--- src/rtl/btle_trx_sequencer_if.sv ---
// Command, status and PHY control bundle between btle_ll / btle_phy and the TRX sequencer.
// master: link layer + PHY side; slave: the sequencer.
interface btle_trx_sequencer_if;
    logic       cmd_start;
    logic [1:0] cmd_mode;
    logic       cmd_abort;
    logic       cmd_ready;
    logic       busy;
    logic       tx_cfg_load;
    logic       tx_start;
    logic       tx_done;
    logic       rx_enable;
    logic       rx_hit_flag;
    logic       rx_decode_end;
    logic       rx_crc_ok;
    logic       done;
    logic [2:0] status;

    modport master (
        output cmd_start, cmd_mode, cmd_abort, tx_done, rx_hit_flag, rx_decode_end, rx_crc_ok,
        input  cmd_ready, busy, tx_cfg_load, tx_start, rx_enable, done, status
    );

    modport slave (
        input  cmd_start, cmd_mode, cmd_abort, tx_done, rx_hit_flag, rx_decode_end, rx_crc_ok,
        output cmd_ready, busy, tx_cfg_load, tx_start, rx_enable, done, status
    );
endinterface

--- src/rtl/btle_trx_sequencer.sv ---
// Sequences one BTLE PHY transaction (TX, RX, TX->RX, RX->TX-on-CRC-ok) with T_IFS timing,
// RX listen window and TX / RX-decode watchdogs; reports one status code per transaction.
//
// state       | meaning
// ------------+--------------------------------------------------------------
// IDLE        | waiting for cmd_start, cmd_ready high
// TX_LOAD     | one-cycle tx_cfg_load strobe to the PHY
// TX_START    | one-cycle tx_start strobe to the PHY
// TX_WAIT     | waiting for tx_done, TX watchdog running
// IFS         | inter-frame space before the pending phase (RX or TX reply)
// RX_LISTEN   | rx_enable high, waiting for access-address hit within window
// RX_DECODE   | rx_enable high, waiting for rx_decode_end, decode watchdog running
// DONE        | one-cycle done pulse, status just updated
module btle_trx_sequencer #(
    parameter int CLK_FREQUENCE        = 16_000_000,
    parameter int T_IFS_US             = 150,
    parameter int RX_WINDOW_US         = 500,
    parameter int TX_TIMEOUT_US        = 2200,
    parameter int RX_DECODE_TIMEOUT_US = 2200
) (
    input  logic                  clk,
    input  logic                  rst,
    btle_trx_sequencer_if.slave   bus
);

    localparam int CYC_PER_US = CLK_FREQUENCE / 1_000_000;
    localparam int IFS_CYC    = T_IFS_US * CYC_PER_US;
    localparam int WIN_CYC    = RX_WINDOW_US * CYC_PER_US;
    localparam int TXTO_CYC   = TX_TIMEOUT_US * CYC_PER_US;
    localparam int DECTO_CYC  = RX_DECODE_TIMEOUT_US * CYC_PER_US;

    localparam int MAX_A   = (IFS_CYC > WIN_CYC) ? IFS_CYC : WIN_CYC;
    localparam int MAX_B   = (TXTO_CYC > DECTO_CYC) ? TXTO_CYC : DECTO_CYC;
    localparam int MAX_CYC = (MAX_A > MAX_B) ? MAX_A : MAX_B;
    localparam int CNT_W   = $clog2(MAX_CYC) + 1;

    localparam logic [CNT_W-1:0] IFS_LAST   = CNT_W'(IFS_CYC - 1);
    localparam logic [CNT_W-1:0] WIN_LAST   = CNT_W'(WIN_CYC - 1);
    localparam logic [CNT_W-1:0] TXTO_LAST  = CNT_W'(TXTO_CYC - 1);
    localparam logic [CNT_W-1:0] DECTO_LAST = CNT_W'(DECTO_CYC - 1);

    localparam logic [1:0] MODE_TX    = 2'b00;
    localparam logic [1:0] MODE_TX_RX = 2'b10;
    localparam logic [1:0] MODE_RX_TX = 2'b11;

    localparam logic [2:0] ST_OK         = 3'd0;
    localparam logic [2:0] ST_RX_TIMEOUT = 3'd1;
    localparam logic [2:0] ST_CRC_FAIL   = 3'd2;
    localparam logic [2:0] ST_TX_TIMEOUT = 3'd3;
    localparam logic [2:0] ST_ABORTED    = 3'd4;

    typedef enum logic [2:0] {
        IDLE,
        TX_LOAD,
        TX_START,
        TX_WAIT,
        IFS,
        RX_LISTEN,
        RX_DECODE,
        DONE
    } state_t;

    state_t           state;
    state_t           state_nxt;
    logic [1:0]       mode_q;
    logic [1:0]       mode_nxt;
    logic [2:0]       status_q;
    logic [2:0]       status_nxt;
    logic [CNT_W-1:0] cnt;

    logic cmd_ready_q;
    logic busy_q;
    logic tx_cfg_load_q;
    logic tx_start_q;
    logic rx_enable_q;
    logic done_q;

    always_comb begin
        state_nxt  = state;
        mode_nxt   = mode_q;
        status_nxt = status_q;
        case (state)
            IDLE: begin
                if (bus.cmd_start) begin
                    mode_nxt  = bus.cmd_mode;
                    state_nxt = bus.cmd_mode[0] ? RX_LISTEN : TX_LOAD;
                end
            end
            TX_LOAD:  state_nxt = TX_START;
            TX_START: state_nxt = TX_WAIT;
            TX_WAIT: begin
                if (bus.tx_done) begin
                    if (mode_q == MODE_TX_RX) begin
                        state_nxt = IFS;
                    end else begin
                        state_nxt  = DONE;
                        status_nxt = ST_OK;
                    end
                end else if (cnt == TXTO_LAST) begin
                    state_nxt  = DONE;
                    status_nxt = ST_TX_TIMEOUT;
                end
            end
            // Only modes 10 and 11 pass through IFS; the mode picks the pending phase.
            IFS: begin
                if (cnt == IFS_LAST) begin
                    state_nxt = (mode_q == MODE_TX_RX) ? RX_LISTEN : TX_LOAD;
                end
            end
            RX_LISTEN: begin
                if (bus.rx_hit_flag) begin
                    state_nxt = RX_DECODE;
                end else if (cnt == WIN_LAST) begin
                    state_nxt  = DONE;
                    status_nxt = ST_RX_TIMEOUT;
                end
            end
            RX_DECODE: begin
                if (bus.rx_decode_end) begin
                    if ((mode_q == MODE_RX_TX) && bus.rx_crc_ok) begin
                        state_nxt = IFS;
                    end else begin
                        state_nxt  = DONE;
                        status_nxt = bus.rx_crc_ok ? ST_OK : ST_CRC_FAIL;
                    end
                end else if (cnt == DECTO_LAST) begin
                    state_nxt  = DONE;
                    status_nxt = ST_RX_TIMEOUT;
                end
            end
            DONE:    state_nxt = IDLE;
            default: state_nxt = IDLE;
        endcase

        if (bus.cmd_abort && (state != IDLE) && (state != DONE)) begin
            state_nxt  = DONE;
            status_nxt = ST_ABORTED;
        end
    end

    always_ff @(posedge clk or negedge rst) begin
        if (!rst) begin
            state         <= IDLE;
            mode_q        <= MODE_TX;
            status_q      <= ST_OK;
            cnt           <= '0;
            cmd_ready_q   <= 1'b1;
            busy_q        <= 1'b0;
            tx_cfg_load_q <= 1'b0;
            tx_start_q    <= 1'b0;
            rx_enable_q   <= 1'b0;
            done_q        <= 1'b0;
        end else begin
            state    <= state_nxt;
            mode_q   <= mode_nxt;
            status_q <= status_nxt;
            // Counter measures time spent in the current state; idle time is not counted.
            if ((state_nxt != state) || (state == IDLE) || (state == DONE)) begin
                cnt <= '0;
            end else begin
                cnt <= cnt + 1'b1;
            end
            cmd_ready_q   <= (state_nxt == IDLE);
            busy_q        <= (state_nxt != IDLE);
            tx_cfg_load_q <= (state_nxt == TX_LOAD);
            tx_start_q    <= (state_nxt == TX_START);
            rx_enable_q   <= (state_nxt == RX_LISTEN) || (state_nxt == RX_DECODE);
            done_q        <= (state_nxt == DONE);
        end
    end

    assign bus.cmd_ready   = cmd_ready_q;
    assign bus.busy        = busy_q;
    assign bus.tx_cfg_load = tx_cfg_load_q;
    assign bus.tx_start    = tx_start_q;
    assign bus.rx_enable   = rx_enable_q;
    assign bus.done        = done_q;
    assign bus.status      = status_q;

endmodule

--- src/flat_wrapper.sv ---
// flat-port wrapper written by rule: the top's interface ports become plain ports
module btle_trx_sequencer_flat 
#(
    parameter int CLK_FREQUENCE        = 16_000_000,
    parameter int T_IFS_US             = 150,
    parameter int RX_WINDOW_US         = 500,
    parameter int TX_TIMEOUT_US        = 2200,
    parameter int RX_DECODE_TIMEOUT_US = 2200
)
  (clk, rst, bus_cmd_start, bus_cmd_mode, bus_cmd_abort, bus_tx_done, bus_rx_hit_flag, bus_rx_decode_end, bus_rx_crc_ok, bus_cmd_ready, bus_busy, bus_tx_cfg_load, bus_tx_start, bus_rx_enable, bus_done, bus_status);
  btle_trx_sequencer_if bus_i ();
  input  logic clk;
  input  logic rst;
  input wire logic [$bits(bus_i.cmd_start)-1:0] bus_cmd_start;
  input wire logic [$bits(bus_i.cmd_mode)-1:0] bus_cmd_mode;
  input wire logic [$bits(bus_i.cmd_abort)-1:0] bus_cmd_abort;
  input wire logic [$bits(bus_i.tx_done)-1:0] bus_tx_done;
  input wire logic [$bits(bus_i.rx_hit_flag)-1:0] bus_rx_hit_flag;
  input wire logic [$bits(bus_i.rx_decode_end)-1:0] bus_rx_decode_end;
  input wire logic [$bits(bus_i.rx_crc_ok)-1:0] bus_rx_crc_ok;
  output wire logic [$bits(bus_i.cmd_ready)-1:0] bus_cmd_ready;
  output wire logic [$bits(bus_i.busy)-1:0] bus_busy;
  output wire logic [$bits(bus_i.tx_cfg_load)-1:0] bus_tx_cfg_load;
  output wire logic [$bits(bus_i.tx_start)-1:0] bus_tx_start;
  output wire logic [$bits(bus_i.rx_enable)-1:0] bus_rx_enable;
  output wire logic [$bits(bus_i.done)-1:0] bus_done;
  output wire logic [$bits(bus_i.status)-1:0] bus_status;
  assign bus_i.cmd_start = bus_cmd_start;
  assign bus_i.cmd_mode = bus_cmd_mode;
  assign bus_i.cmd_abort = bus_cmd_abort;
  assign bus_i.tx_done = bus_tx_done;
  assign bus_i.rx_hit_flag = bus_rx_hit_flag;
  assign bus_i.rx_decode_end = bus_rx_decode_end;
  assign bus_i.rx_crc_ok = bus_rx_crc_ok;
  assign bus_cmd_ready = bus_i.cmd_ready;
  assign bus_busy = bus_i.busy;
  assign bus_tx_cfg_load = bus_i.tx_cfg_load;
  assign bus_tx_start = bus_i.tx_start;
  assign bus_rx_enable = bus_i.rx_enable;
  assign bus_done = bus_i.done;
  assign bus_status = bus_i.status;
  btle_trx_sequencer #(.CLK_FREQUENCE(CLK_FREQUENCE), .T_IFS_US(T_IFS_US), .RX_WINDOW_US(RX_WINDOW_US), .TX_TIMEOUT_US(TX_TIMEOUT_US), .RX_DECODE_TIMEOUT_US(RX_DECODE_TIMEOUT_US)) u_core (.clk(clk), .rst(rst), .bus(bus_i));
endmodule
--- config.mk ---
export PLATFORM = asap7
export DESIGN_NAME = btle_trx_sequencer_flat
export DESIGN_NICKNAME = d
export VERILOG_FILES = /design/src/rtl/btle_trx_sequencer_if.sv /design/src/rtl/btle_trx_sequencer.sv /design/src/flat_wrapper.sv
export SDC_FILE = /design/constraint.sdc
export NUM_CORES = 1
export LEC_CHECK = 0
export BUFFER_PORTS_ARGS = -buffer_cell BUFx2_ASAP7_75t_R
export CAP_MARGIN = 20
export CORE_AREA = 1.5 1.5 9.8 10
export CORNER = WC
export DETAILED_ROUTE_END_ITERATION = 6
export DIE_AREA = 0 0 11.3 11.5
export GPL_TIMING_DRIVEN = 0
export SLEW_MARGIN = 20
export SYNTH_ARGS = -nofsm -noshare
export SYNTH_HDL_FRONTEND = slang
export SYNTH_SLANG_ARGS = --single-unit
--- constraint.sdc ---
# times in ps, capacitances in fF
create_clock -name clk -period 749 [get_ports clk]
set_input_delay 187.25 -clock clk [delete_from_list [all_inputs] [get_ports clk]]
set_output_delay 187.25 -clock clk [all_outputs]
set_load 1 [all_outputs]
==> impl_results.md, run 1 <==
- Status: complete, no violations
- Yosys warnings: 1
- Row cnt: 31
- Total congestion overflow: 0
- M3 wire len: 248 um
- Initial Util: 43.5%
- Vias: 1923
- Die Ht: 11.5 um
- Die ar.: 130 um2
- Fin crit share: 79.4%
- Seq cells post-synth: 31
- Sequential area share after synthesis: 39.1%
- WHS: 82.6 ps
- Crit-path leading delay family: compound AO/OA/AOI/OAI gates
- Fraction of layout cells with a size suffix above 1: 33.0%
- Core Region: 69.2 um2
- Fin nets: 273
- Routed wl M4: 24 um
- Clock root buffer: BUFx2
- Minimum clock period: 595 ps
- 1st-pass router iterations: 3
- RSZ-0062 raised after global routing: no
- Setup Viol. Count Final: 0
- Slew headroom: 35.6%
- Setup crit start kind: flop
- Crit path depth: 10
- DIE WIDTH: 11.3 um
- Worst EP required: 795 ps
- Main synth FF type: DFFASRHQNx1
- Vias/cell: 5.90
- Final setup TNS: 0 ps
- Largest vdd supply drop: 1.05 mV
- Critical path's slowest cell: DFFASRHQNx1
- CTS max path bufs: 2
- Worst slack, placed: 129 ps
- Resize count post-CTS: 0
- Post-synthesis adder-cell area fraction: 0%
- Area delta synth->final: 17.3%
- Max-slew violations: 0
- Total I/O pin count: 19
- Crit Reg-Reg Startpoint: u_core.state[1]$_DFF_PN0_
- Final WS setup: 154 ps
- GR Util All Layers: 4.95%
- CTS hold repair buffers: 0
- Hold Fails Final Rpt: 0
- Max-cap viol count: 0
- Clk slew on worst S/H paths: 45 ps
- Async set-reset flop share out of synthesis: 100%
- CTS sink cnt: 31
- Post-CTS Setup Bufs: 0
- Wire length on M2: 198 um
- Simple-gate portion of the synthesized area: 31.0%
- Tightest Hold Check Type: reg2reg
- Pleak: 340 nW
- Layout Utilization: 51.1%
- Max Fanout on Critical Path: 10
- Compound-Gate Fraction of Synth Area: 13.9%
- Initial DRC count: 59
- Reg2reg path depth: 10
- DRC Markers: 0
- Crit path from: u_core.state[1]$_DFF_PN0_
- Pin count of the biggest net entering global routing: 32
- Min-delay src: u_core.bus.status[0]$_DFFE_PN0P_
- Port Buffers: 18
- Crit. End Element: flop
- Netlist cell types: 39
- Worst Hold Path Cells: 1
- Cells along the critical path: BUFx3 -> INVx1 -> AND4x1 -> AO221x1 -> AOI211x1 -> AO221x1 -> AO211x2 -> BUFx12f -> BUFx12f -> AOI21x1
- WL/cell: 1.49 um
- Syn_area_per_cell: 0.145 um2
- Vias in the first global route: 1848
- Worst path bufs/invs: 4
- CTS tree: done
- Synthesized instance count: 208
- Post-Syn Area: 30.1 um2
- Measured slew at the worst slew-check pin: 206 ps
- GP Congestion: 0.541
- CTS H-tree depth: 2
- Largest family of logic cells by synthesized area: simple AND/OR/NAND/NOR gates
- Pwr per Cell Area: 5150 nW/um2
- Clk Latency, worst-skew pair: 75 ps
- WS Path Type: reg2reg
- WP data arrival: 641 ps
- Final Skew: 7.01 ps
- Worst path max stage delay: 97 ps
- Cts bufs inserted: 5
- Inserted Diodes: 0
- Final ANT Viol Nets: 0
- XOR/XNOR Fraction of Synth Area: 6.93%
- DRT Wirelength: 486 um
- Global-route wire length before repair: 843 um
- Total power: 0.000182 W
- Highest Clock Rate: 1680 MHz
- DPL Wire Length: 368 um
## metal layers
layer	GRT usage, %	vias to the layer above	share of wire [%]
M1	-	777	-
M7	0	-	0
M3	10.3	57	51
M2	10.4	1069	41
M4	1.76	20	4.9
M6	0	0	0
M5	1.54	0	3.1
## registers in the layout, indices dropped and copies added (netlist names)
register and count:
u_core.mode_q 2, u_core.bus.done 1, u_core.bus.status 3, u_core.bus.rx_enable 1
u_core.bus.busy 1, u_core.cnt 17, u_core.bus.cmd_ready 1, u_core.bus.tx_start 1
u_core.bus.tx_cfg_load 1, u_core.state 3
## cells in the mapped netlist, types with 4 or more instances
library cell | count | area [um2]
AND2x2 | 7 | 0.612
AND3x1 | 7 | 0.612
AO21x1 | 10 | 0.875
AOI21x1 | 6 | 0.700
BUFx6f | 4 | 0.583
DFFASRHQNx1 | 31 | 11.8
INVx1 | 28 | 1.22
NAND2x1 | 10 | 0.875
NOR2x1 | 13 | 1.14
NOR2x2 | 8 | 1.17
OAI21x1 | 4 | 0.467
OR2x2 | 8 | 0.700
OR3x1 | 12 | 1.05
OR4x1 | 6 | 0.612
XNOR2x2 | 13 | 2.08
## cell families (layout without fill, tap and decap cells)
kind of cell              Yosys count  in the layout
AOI/OAI and AO/OA                  34             34
xor gates and xnor gates           13             13
and+or+nand+nor                    90             90
other                               1             31
DFF                                31             31
buffers and inverters              39             65
## area by class of cell
type | instances | area, um2
inverter | 29 | 1.28
fill | 403 | 33.8
sequential | 31 | 11.8
clock buffer | 8 | 0.787
tap | 62 | 1.81
multi-input combinational | 137 | 15.6
tie | 31 | 1.36
timing repair buffer | 18 | 1.31
buffer | 10 | 1.43
## placed cells by master (no fill, tap or decap), types with 2 or more instances in the layout
| master | synthesis | final |
|---|---|---|
| DFFASRHQNx1 | 31 | 31 |
| TIEHIx1 | 1 | 31 |
| INVx1 | 28 | 28 |
| BUFx2 | 2 | 26 |
| NOR2x1 | 13 | 13 |
| XNOR2x2 | 13 | 13 |
| OR3x1 | 12 | 12 |
| NAND2x1 | 10 | 10 |
| AO21x1 | 10 | 10 |
| OR2x2 | 8 | 8 |
| NOR2x2 | 8 | 8 |
| AND2x2 | 7 | 7 |
| AND3x1 | 7 | 7 |
| OR4x1 | 6 | 6 |
| AOI21x1 | 6 | 6 |
| BUFx6f | 4 | 4 |
| OAI21x1 | 4 | 4 |
| OA21x2 | 3 | 3 |
| NAND3x1 | 3 | 3 |
| OR5x1 | 3 | 3 |
| AND4x1 | 3 | 3 |
| AO221x1 | 3 | 3 |
| BUFx3 | 2 | 2 |
| AND5x1 | 2 | 2 |
| AOI211x1 | 2 | 2 |
| AO32x1 | 2 | 2 |
| BUFx12f | 2 | 2 |
| AND4x2 | 2 | 2 |
| BUFx8 | 0 | 2 |
## report_power, final
group          switching, W  total (W)  internal, W
Combinational     0.0000587   0.000110    0.0000513
Sequential       0.00000422  0.0000460    0.0000417
Clock             0.0000124  0.0000257    0.0000133
## metrics by stage
step,instances,instance area [um2]
3_3_place_gp,318,34.5
3_5_place_dp,318,34.5
2_1_floorplan,238,31.4
6_report,326,35.3
5_1_grt,326,35.3
4_1_cts,326,35.3
## path summary, 6_finish.rpt
check                                                   end  slack (ps)
max                                u_core.cnt[10]$_DFF_PN0_         154
min reg2reg                u_core.bus.status[0]$_DFFE_PN0P_          83
min in group asynchronous  u_core.bus.status[2]$_DFFE_PN0P_         143
min                        u_core.bus.status[0]$_DFFE_PN0P_          83
max in group asynchronous    u_core.bus.cmd_ready$_DFF_PN1_         507
max reg2reg                        u_core.cnt[10]$_DFF_PN0_         154
Power figures use the tool's default switching activity.
==> run 2, diff against run 1 <==
Settings changed: PLACE_DENSITY from default to 0.66.
Clock period 749 ps to 510 ps, I/O delays scaled along.
==> run 2 against run 1 <==
  * The flow now finishes with violations (setup timing)
  * Clock-buffer cell count stayed put
  * First-iteration DRC count is 6.8% lower
  * Via count increased by 10%
  * Critical endpoint unchanged
  * Sequential power increased by 47%
  * Combinational power grew 85%
  * Hold slack worse by 1.8 ps
  * Wire length grew 7.6%
  * Cell area increased by 8.6%
==> impl_results.md, run 2 (synthesized netlist as in run 1, its figures left out) <==
- 1st-pass router iterations: 4 (+1)
- Worst slack, placed: -66.9 ps (-196 ps)
- Worst path max stage delay: 103 ps (+6 ps)
- Final WS setup: -33.5 ps (-187 ps)
- Port Buffers: 18 (unchanged)
- Worst Hold Path Cells: 2 (+1)
- Placed cell count: 318 (unchanged)
- Cells along the critical path: OR5x1 -> BUFx6f -> OR4x1 -> OR3x1 -> AO221x1 -> AO211x2 -> BUFx12f -> BUFx12f -> AOI21x1
- Core Region: 69.2 um2 (unchanged)
- Pleak: 402 nW (+18%)
- Fraction of layout cells with a size suffix above 1: 41.6% (+8.6 points)
- Measured slew at the worst slew-check pin: 213 ps (+6.39 ps)
- Vias/cell: 6.00 (+1.7%)
- WHS: 80.8 ps (-1.82 ps)
- Max Fanout on Critical Path: 7 (-3)
- Vias: 2118 (+10%)
- Inserted Diodes: 0 (unchanged)
- Crit. End Element: flop
- Minimum clock period: 543 ps (-51.6 ps)
- GP Congestion: 0.532 (-1.7%)
- CTS hold repair buffers: 0 (unchanged)
- Global-route wire length before repair: 863 um (+2.4%)
- Clk Latency, worst-skew pair: 77 ps (+2 ps)
- Tightest Hold Check Type: in2reg
- Row cnt: 31 (unchanged)
- Pwr per Cell Area: 8060 nW/um2 (+56%)
- Reg2reg path depth: 9 (-1)
- CTS sink cnt: 31 (unchanged)
- Min-delay src: bus_cmd_mode[0]
- DIE WIDTH: 11.3 um (unchanged)
- DRC Markers: 0 (unchanged)
- Final Skew: 7.82 ps (+0.808 ps)
- Hold Fails Final Rpt: 0 (unchanged)
- Setup Viol. Count Final: 20 (+20)
- CTS H-tree depth: 2 (unchanged)
- Fin nets: 300 (+9.9%)
- Clk slew on worst S/H paths: 47 ps (+2 ps)
- Highest Clock Rate: 1840 MHz (+9.5%)
- CP most frequent cell: BUFx12f
- Die ar.: 130 um2 (unchanged)
- R2r setup slk: -33 ps (-187 ps)
- WL/cell: 1.48 um (-0.62%)
- Total congestion overflow: 0 (unchanged)
- Fin crit share: 107% (+27 points)
- Area delta synth->final: 27.5%
- Number of flip-flops in the largest register: 17 (unchanged)
- Routed wl M4: 38 um (+58%)
- Most frequent cells in the layout: BUFx2 (43), DFFASRHQNx1 (31), TIEHIx1 (31)
- Vias in the first global route: 1943 (+5.1%)
- Wire length on M2: 191 um (-3.5%)
- WP data arrival: 591 ps (-49 ps)
- Max-cap viol count: 0 (unchanged)
- Cts bufs inserted: 5 (unchanged)
- Setup crit start kind: flop
- RSZ-0062 raised after global routing: yes
- Die Ht: 11.5 um (unchanged)
- Total I/O pin count: 19 (unchanged)
- Critical path's slowest cell: DFFASRHQNx1
- Initial Util: 43.5% (unchanged)
- Total power: 0.000309 W (+70%)
- Largest reg by FF count: u_core.cnt
- Failing checks: setup timing
- Crit Reg-Reg Startpoint: u_core.cnt[3]$_DFF_PN0_
- M3 wire len: 272 um (+9.7%)
- Worst Hold Path EP: u_core.mode_q[0]$_DFFE_PN0P_
- Worst EP required: 558 ps (-237 ps)
- Commonest non-fill, non-tap cell in the layout: BUFx2
- CTS tree: done
- Status: finished with violations
- Pin count of the biggest net entering global routing: 32 (unchanged)
- DPL Wire Length: 358 um (-2.6%)
- Largest vdd supply drop: 1.76 mV (+68%)
- WS Path Type: reg2reg
- Max-slew violations: 0 (unchanged)
- DRT Wirelength: 523 um (+7.6%)
- Final ANT Viol Nets: 0 (unchanged)
- Clock root buffer: BUFx2
- Fin cells: 353 (+8.3%)
- CTS max path bufs: 2 (unchanged)
- Reg-to-reg critical path endpoint: u_core.cnt[10]$_DFF_PN0_
- GR Util All Layers: 5.05% (+0.098 points)
- Initial DRC count: 55 (-6.8%)
- Slew headroom: 33.6% (-2.0 points)
- Final setup TNS: -478 ps (-478 ps)
-- run 2: changes by cell type in the layout (fill, tap and decap cells not counted), moves of 2 or more --
cell,previous run,this run
BUFx2,26,43
INVx1,28,26
BUFx6f,4,10
BUFx3,2,5
NOR2x1,13,10
NOR2x2,8,11
INVx4,0,2
-- run 2: worst max path at each step --
stage | startpoint | endpoint | slack, ps
5_1_grt | u_core.cnt[3]$_DFF_PN0_ | u_core.cnt[10]$_DFF_PN0_ | -47
3_5_place_dp | u_core.state[1]$_DFF_PN0_ | u_core.cnt[10]$_DFF_PN0_ | -67
3_3_place_gp | u_core.cnt[0]$_DFF_PN0_ | u_core.cnt[9]$_DFF_PN0_ | -67
2_1_floorplan | u_core.cnt[0]$_DFF_PN0_ | u_core.cnt[10]$_DFF_PN0_ | -38
4_1_cts | u_core.cnt[4]$_DFF_PN0_ | u_core.cnt[10]$_DFF_PN0_ | -39
6_report | u_core.cnt[3]$_DFF_PN0_ | u_core.cnt[10]$_DFF_PN0_ | -33
-- run 2: final cells by class --
cell class,instances,area [um2]
clock buffer,8,0.787
timing repair buffer,45,3.81
inverter,29,1.37
tie,31,1.36
tap,62,1.81
multi-input combinational,137,15.9
buffer,10,1.57
sequential,31,11.8
fill,376,30.8
-- run 2: power by group --
part	switching [W]	internal, W
clock	0.0000185	0.0000195
sequential	0.00000611	0.0000613
combinational	0.0000994	0.000104
-- run 2: worst max-delay path: cells and delay by family, from the launching register on --
kind | cells | cell delay (ps)
compound gates | 3 | 108
buf+inv | 3 | 95
flops | 1 | 103
simple gates | 3 | 203
-- run 2: what timing repair did --
action                                  in CTS  in global routing
setup buffers                               17                  9
gates resized for setup                     10                  8
cloned                                       1                  0
endpoints found under the hold margin        0                  0
endpoints found under the setup margin      23                 26
pin swaps                                   13                 15
-- run 2: per-stage QoR --
step	utilization (%)	instance area, um2
global route	55.5	38.4
finish	55.5	38.4
CTS	54.1	37.4
global placement	50.1	34.7
detailed placement	50.1	34.7
floorplan	-	31.6
-- run 2: routing by layer --
layer | vias to the layer above | part of all wire (%) | track usage, %
M2 | 1169 | 37 | 11.2
M1 | 830 | - | -
M7 | - | 0 | 0
M3 | 97 | 52 | 10.2
M6 | 0 | 0 | 0
M4 | 22 | 7.3 | 1.29
M5 | 0 | 3.8 | 1.95
==> run 3, diff against run 2 <==
Settings changed: CORE_AREA 1.5 1.5 9.8 10 to 1.5 1.5 10.3 10.5, DIE_AREA 0 0 11.3 11.5 to 0 0 11.8 12, PLACE_DENSITY 0.66 to default.
==> run 3 against run 2 <==
  * The flow still finishes with violations (setup timing)
  * Sequential power about the same
  * Wire length up 0.76%
  * Worst setup slack improved by 3.7 ps
  * Clock skew grew 0.85 ps
  * Non-clock buffer count grew 2
  * Register-to-register slack better by 4 ps
  * Maximum frequency rose by 0.69%
  * First-iteration DRC count grew 13%
  * Cell count rose by 1.1%
==> impl_results.md, run 3 (synthesized netlist as in run 1, its figures left out) <==
- Fraction of layout cells with a size suffix above 1: 42.3% (+0.74 points)
- Total congestion overflow: 0 (unchanged)
- Area delta synth->final: 27.6%
- Max-slew violations: 0 (unchanged)
- Clk slew on worst S/H paths: 46 ps (about the same)
- Min-delay src: bus_cmd_mode[0]
- R2r setup slk: -30 ps (+4 ps)
- Number of flip-flops in the largest register: 17 (unchanged)
- CTS H-tree depth: 2 (unchanged)
- DIE WIDTH: 11.8 um (+4.4%)
- Max-cap viol count: 0 (unchanged)
- CTS hold repair buffers: 0 (unchanged)
- Fin cells: 357 (+1.1%)
- Port Buffers: 18 (unchanged)
- Pwr per Cell Area: 8000 nW/um2 (-0.68%)
- Tightest Hold Check Type: in2reg
- RSZ-0062 raised after global routing: yes
- Pin count of the biggest net entering global routing: 32 (unchanged)
- Slew headroom: 34.0% (+0.37 points)
- WP data arrival: 587 ps (-4 ps)
- Clk Latency, worst-skew pair: 77 ps (about the same)
- Largest vdd supply drop: 2.09 mV (+19%)
- Highest Clock Rate: 1850 MHz (+0.69%)
- Crit Reg-Reg Startpoint: u_core.state[0]$_DFF_PN0_
- Die ar.: 142 um2 (+9.0%)
- Global-route wire length before repair: 869 um (+0.70%)
- Initial Util: 39.8% (-3.7 points)
- Setup crit start kind: flop
- Worst Hold Path Cells: 2 (unchanged)
- Worst path max stage delay: 100 ps (-3 ps)
- Reg2reg path depth: 9 (unchanged)
- Vias in the first global route: 1934 (-0.46%)
- Largest reg by FF count: u_core.cnt
- DPL Wire Length: 368 um (+2.7%)
- Pleak: 394 nW (-1.9%)
- Clock root buffer: BUFx2
- CTS max path bufs: 2 (unchanged)
- Fin crit share: 106% (-0.72 points)
- Row cnt: 32 (+3.2%)
- Failing checks: setup timing
- Total I/O pin count: 19 (unchanged)
- DRT Wirelength: 527 um (+0.76%)
- Core Region: 75.6 um2 (+9.3%)
- CTS sink cnt: 31 (unchanged)
- Final ANT Viol Nets: 0 (unchanged)
- Fin nets: 302 (+0.67%)
- Initial DRC count: 62 (+13%)
- Final Skew: 8.67 ps (+0.850 ps)
- Die Ht: 12 um (+4.3%)
- Placed cell count: 320 (+0.63%)
- Fillers: 410 (+9.0%)
- Vias: 2083 (-1.7%)
- Inserted Diodes: 0 (unchanged)
- Total power: 0.000307 W (-0.57%)
- Final WS setup: -29.8 ps (+3.70 ps)
- Hold Fails Final Rpt: 0 (unchanged)
- Worst Hold Path EP: u_core.mode_q[0]$_DFFE_PN0P_
- 1st-pass router iterations: 3 (-1)
- Most frequent cells in the layout: BUFx2 (48), DFFASRHQNx1 (31), TIEHIx1 (31)
- GP Congestion: 0.539 (+1.2%)
- Vias/cell: 5.83 (-2.8%)
- CTS tree: done
- Minimum clock period: 540 ps (-3.70 ps)
- Crit. End Element: flop
- Cells along the critical path: BUFx6f -> OR3x1 -> OA211x2 -> AO221x2 -> OR4x1 -> AND3x1 -> AO211x2 -> BUFx12f -> AOI21x1
- Worst EP required: 558 ps (about the same)
- Cts bufs inserted: 5 (unchanged)
- Measured slew at the worst slew-check pin: 211 ps (-1.20 ps)
- Setup Viol. Count Final: 19 (-5.0%)
- WL/cell: 1.48 um (-0.36%)
- WS Path Type: reg2reg
- Reg-to-reg critical path endpoint: u_core.cnt[10]$_DFF_PN0_
- Max Fanout on Critical Path: 5 (-2)
- GR Util All Layers: 4.62% (-0.43 points)
- Commonest non-fill, non-tap cell in the layout: BUFx2
- DRC Markers: 0 (unchanged)
- Critical path's slowest cell: DFFASRHQNx1
- Status: finished with violations
-- run 3: cell count changes in the layout (fill, tap and decap cells not counted) --
cell / delta
NOR2x1: -2
INVx1: +1
BUFx10: +1
BUFx3: -2
NOR2x2: +2
BUFx2: +5
BUFx6f: -1
INVx3: +1
BUFx12f: -1
BUFx8: -1
INVx2: -1
-- run 3: worst max-delay path by stage --
| stage | startpoint | end | slack (ps) | depth (start not counted) |
|---|---|---|---|---|
| 4_1_cts | u_core.state[1]$_DFF_PN0_ | u_core.cnt[10]$_DFF_PN0_ | -32 | 10 |
| 5_1_grt | u_core.state[1]$_DFF_PN0_ | u_core.cnt[10]$_DFF_PN0_ | -42 | 9 |
| 6_report | u_core.state[0]$_DFF_PN0_ | u_core.cnt[10]$_DFF_PN0_ | -30 | 9 |
| 3_5_place_dp | u_core.state[1]$_DFF_PN0_ | u_core.cnt[10]$_DFF_PN0_ | -71 | 10 |
| 2_1_floorplan | u_core.cnt[0]$_DFF_PN0_ | u_core.cnt[10]$_DFF_PN0_ | -38 | 9 |
| 3_3_place_gp | u_core.cnt[0]$_DFF_PN0_ | u_core.cnt[9]$_DFF_PN0_ | -74 | 10 |
-- run 3: worst max-delay path: cells and delay by family (launching register included) --
kind                   cells  cell delay (ps)
AND/OR/NAND/NOR            3              132
flip-flops                 1              100
buffers and inverters      2               76
AO/OA/AOI/OAI              4              199
-- run 3: final cells by class --
class	count	area (um2)	share of cell area [%]
inverters	29	1.36	3.53
clock buffers	7	0.744	1.94
multi-input cells	137	16.0	41.7
repair buffers	48	3.92	10.2
clock inverters	1	0.0729	0.190
plain buffers	9	1.31	3.42
well taps	64	1.87	4.86
flip-flops and latches	31	11.8	30.6
tie cells	31	1.36	3.53
-- run 3: per-stage QoR --
stage                     setup TNS, ps  cell area, um2  hold WS (ps)  utilization, %  worst slack (ps)
after floorplan                    -342            31.6          81.0               -             -38.4
after global placement            -1053            34.7          84.5            45.9             -73.6
after detailed placement          -1042            34.7          85.3            45.9             -71.3
after CTS                          -446            37.8          77.9            50.1             -32.2
after global routing               -720            38.4          73.7            50.8             -42.1
final                              -439            38.4          80.3            50.8             -29.8
-- run 3: what timing repair did --
action	in CTS	in global routing
pin swaps	17	14
cloned	1	0
resized for setup	11	8
setup endpoints to repair	25	24
setup buffers	23	6
-- run 3: report_power, final --
group          internal, W   total, W  switching, W
clock network    0.0000200  0.0000401     0.0000201
registers        0.0000612  0.0000675    0.00000617
logic             0.000101   0.000200     0.0000989
total             0.000182   0.000307      0.000125
-- run 3: layer usage --
metal	GRT usage [%]	vias up	wire length (um)
M1	-	834	-
M2	10.4	1148	207
M3	9.33	87	269
M4	1.57	14	38
M5	1.22	0	12
M6	0	0	0
M7	0	-	0
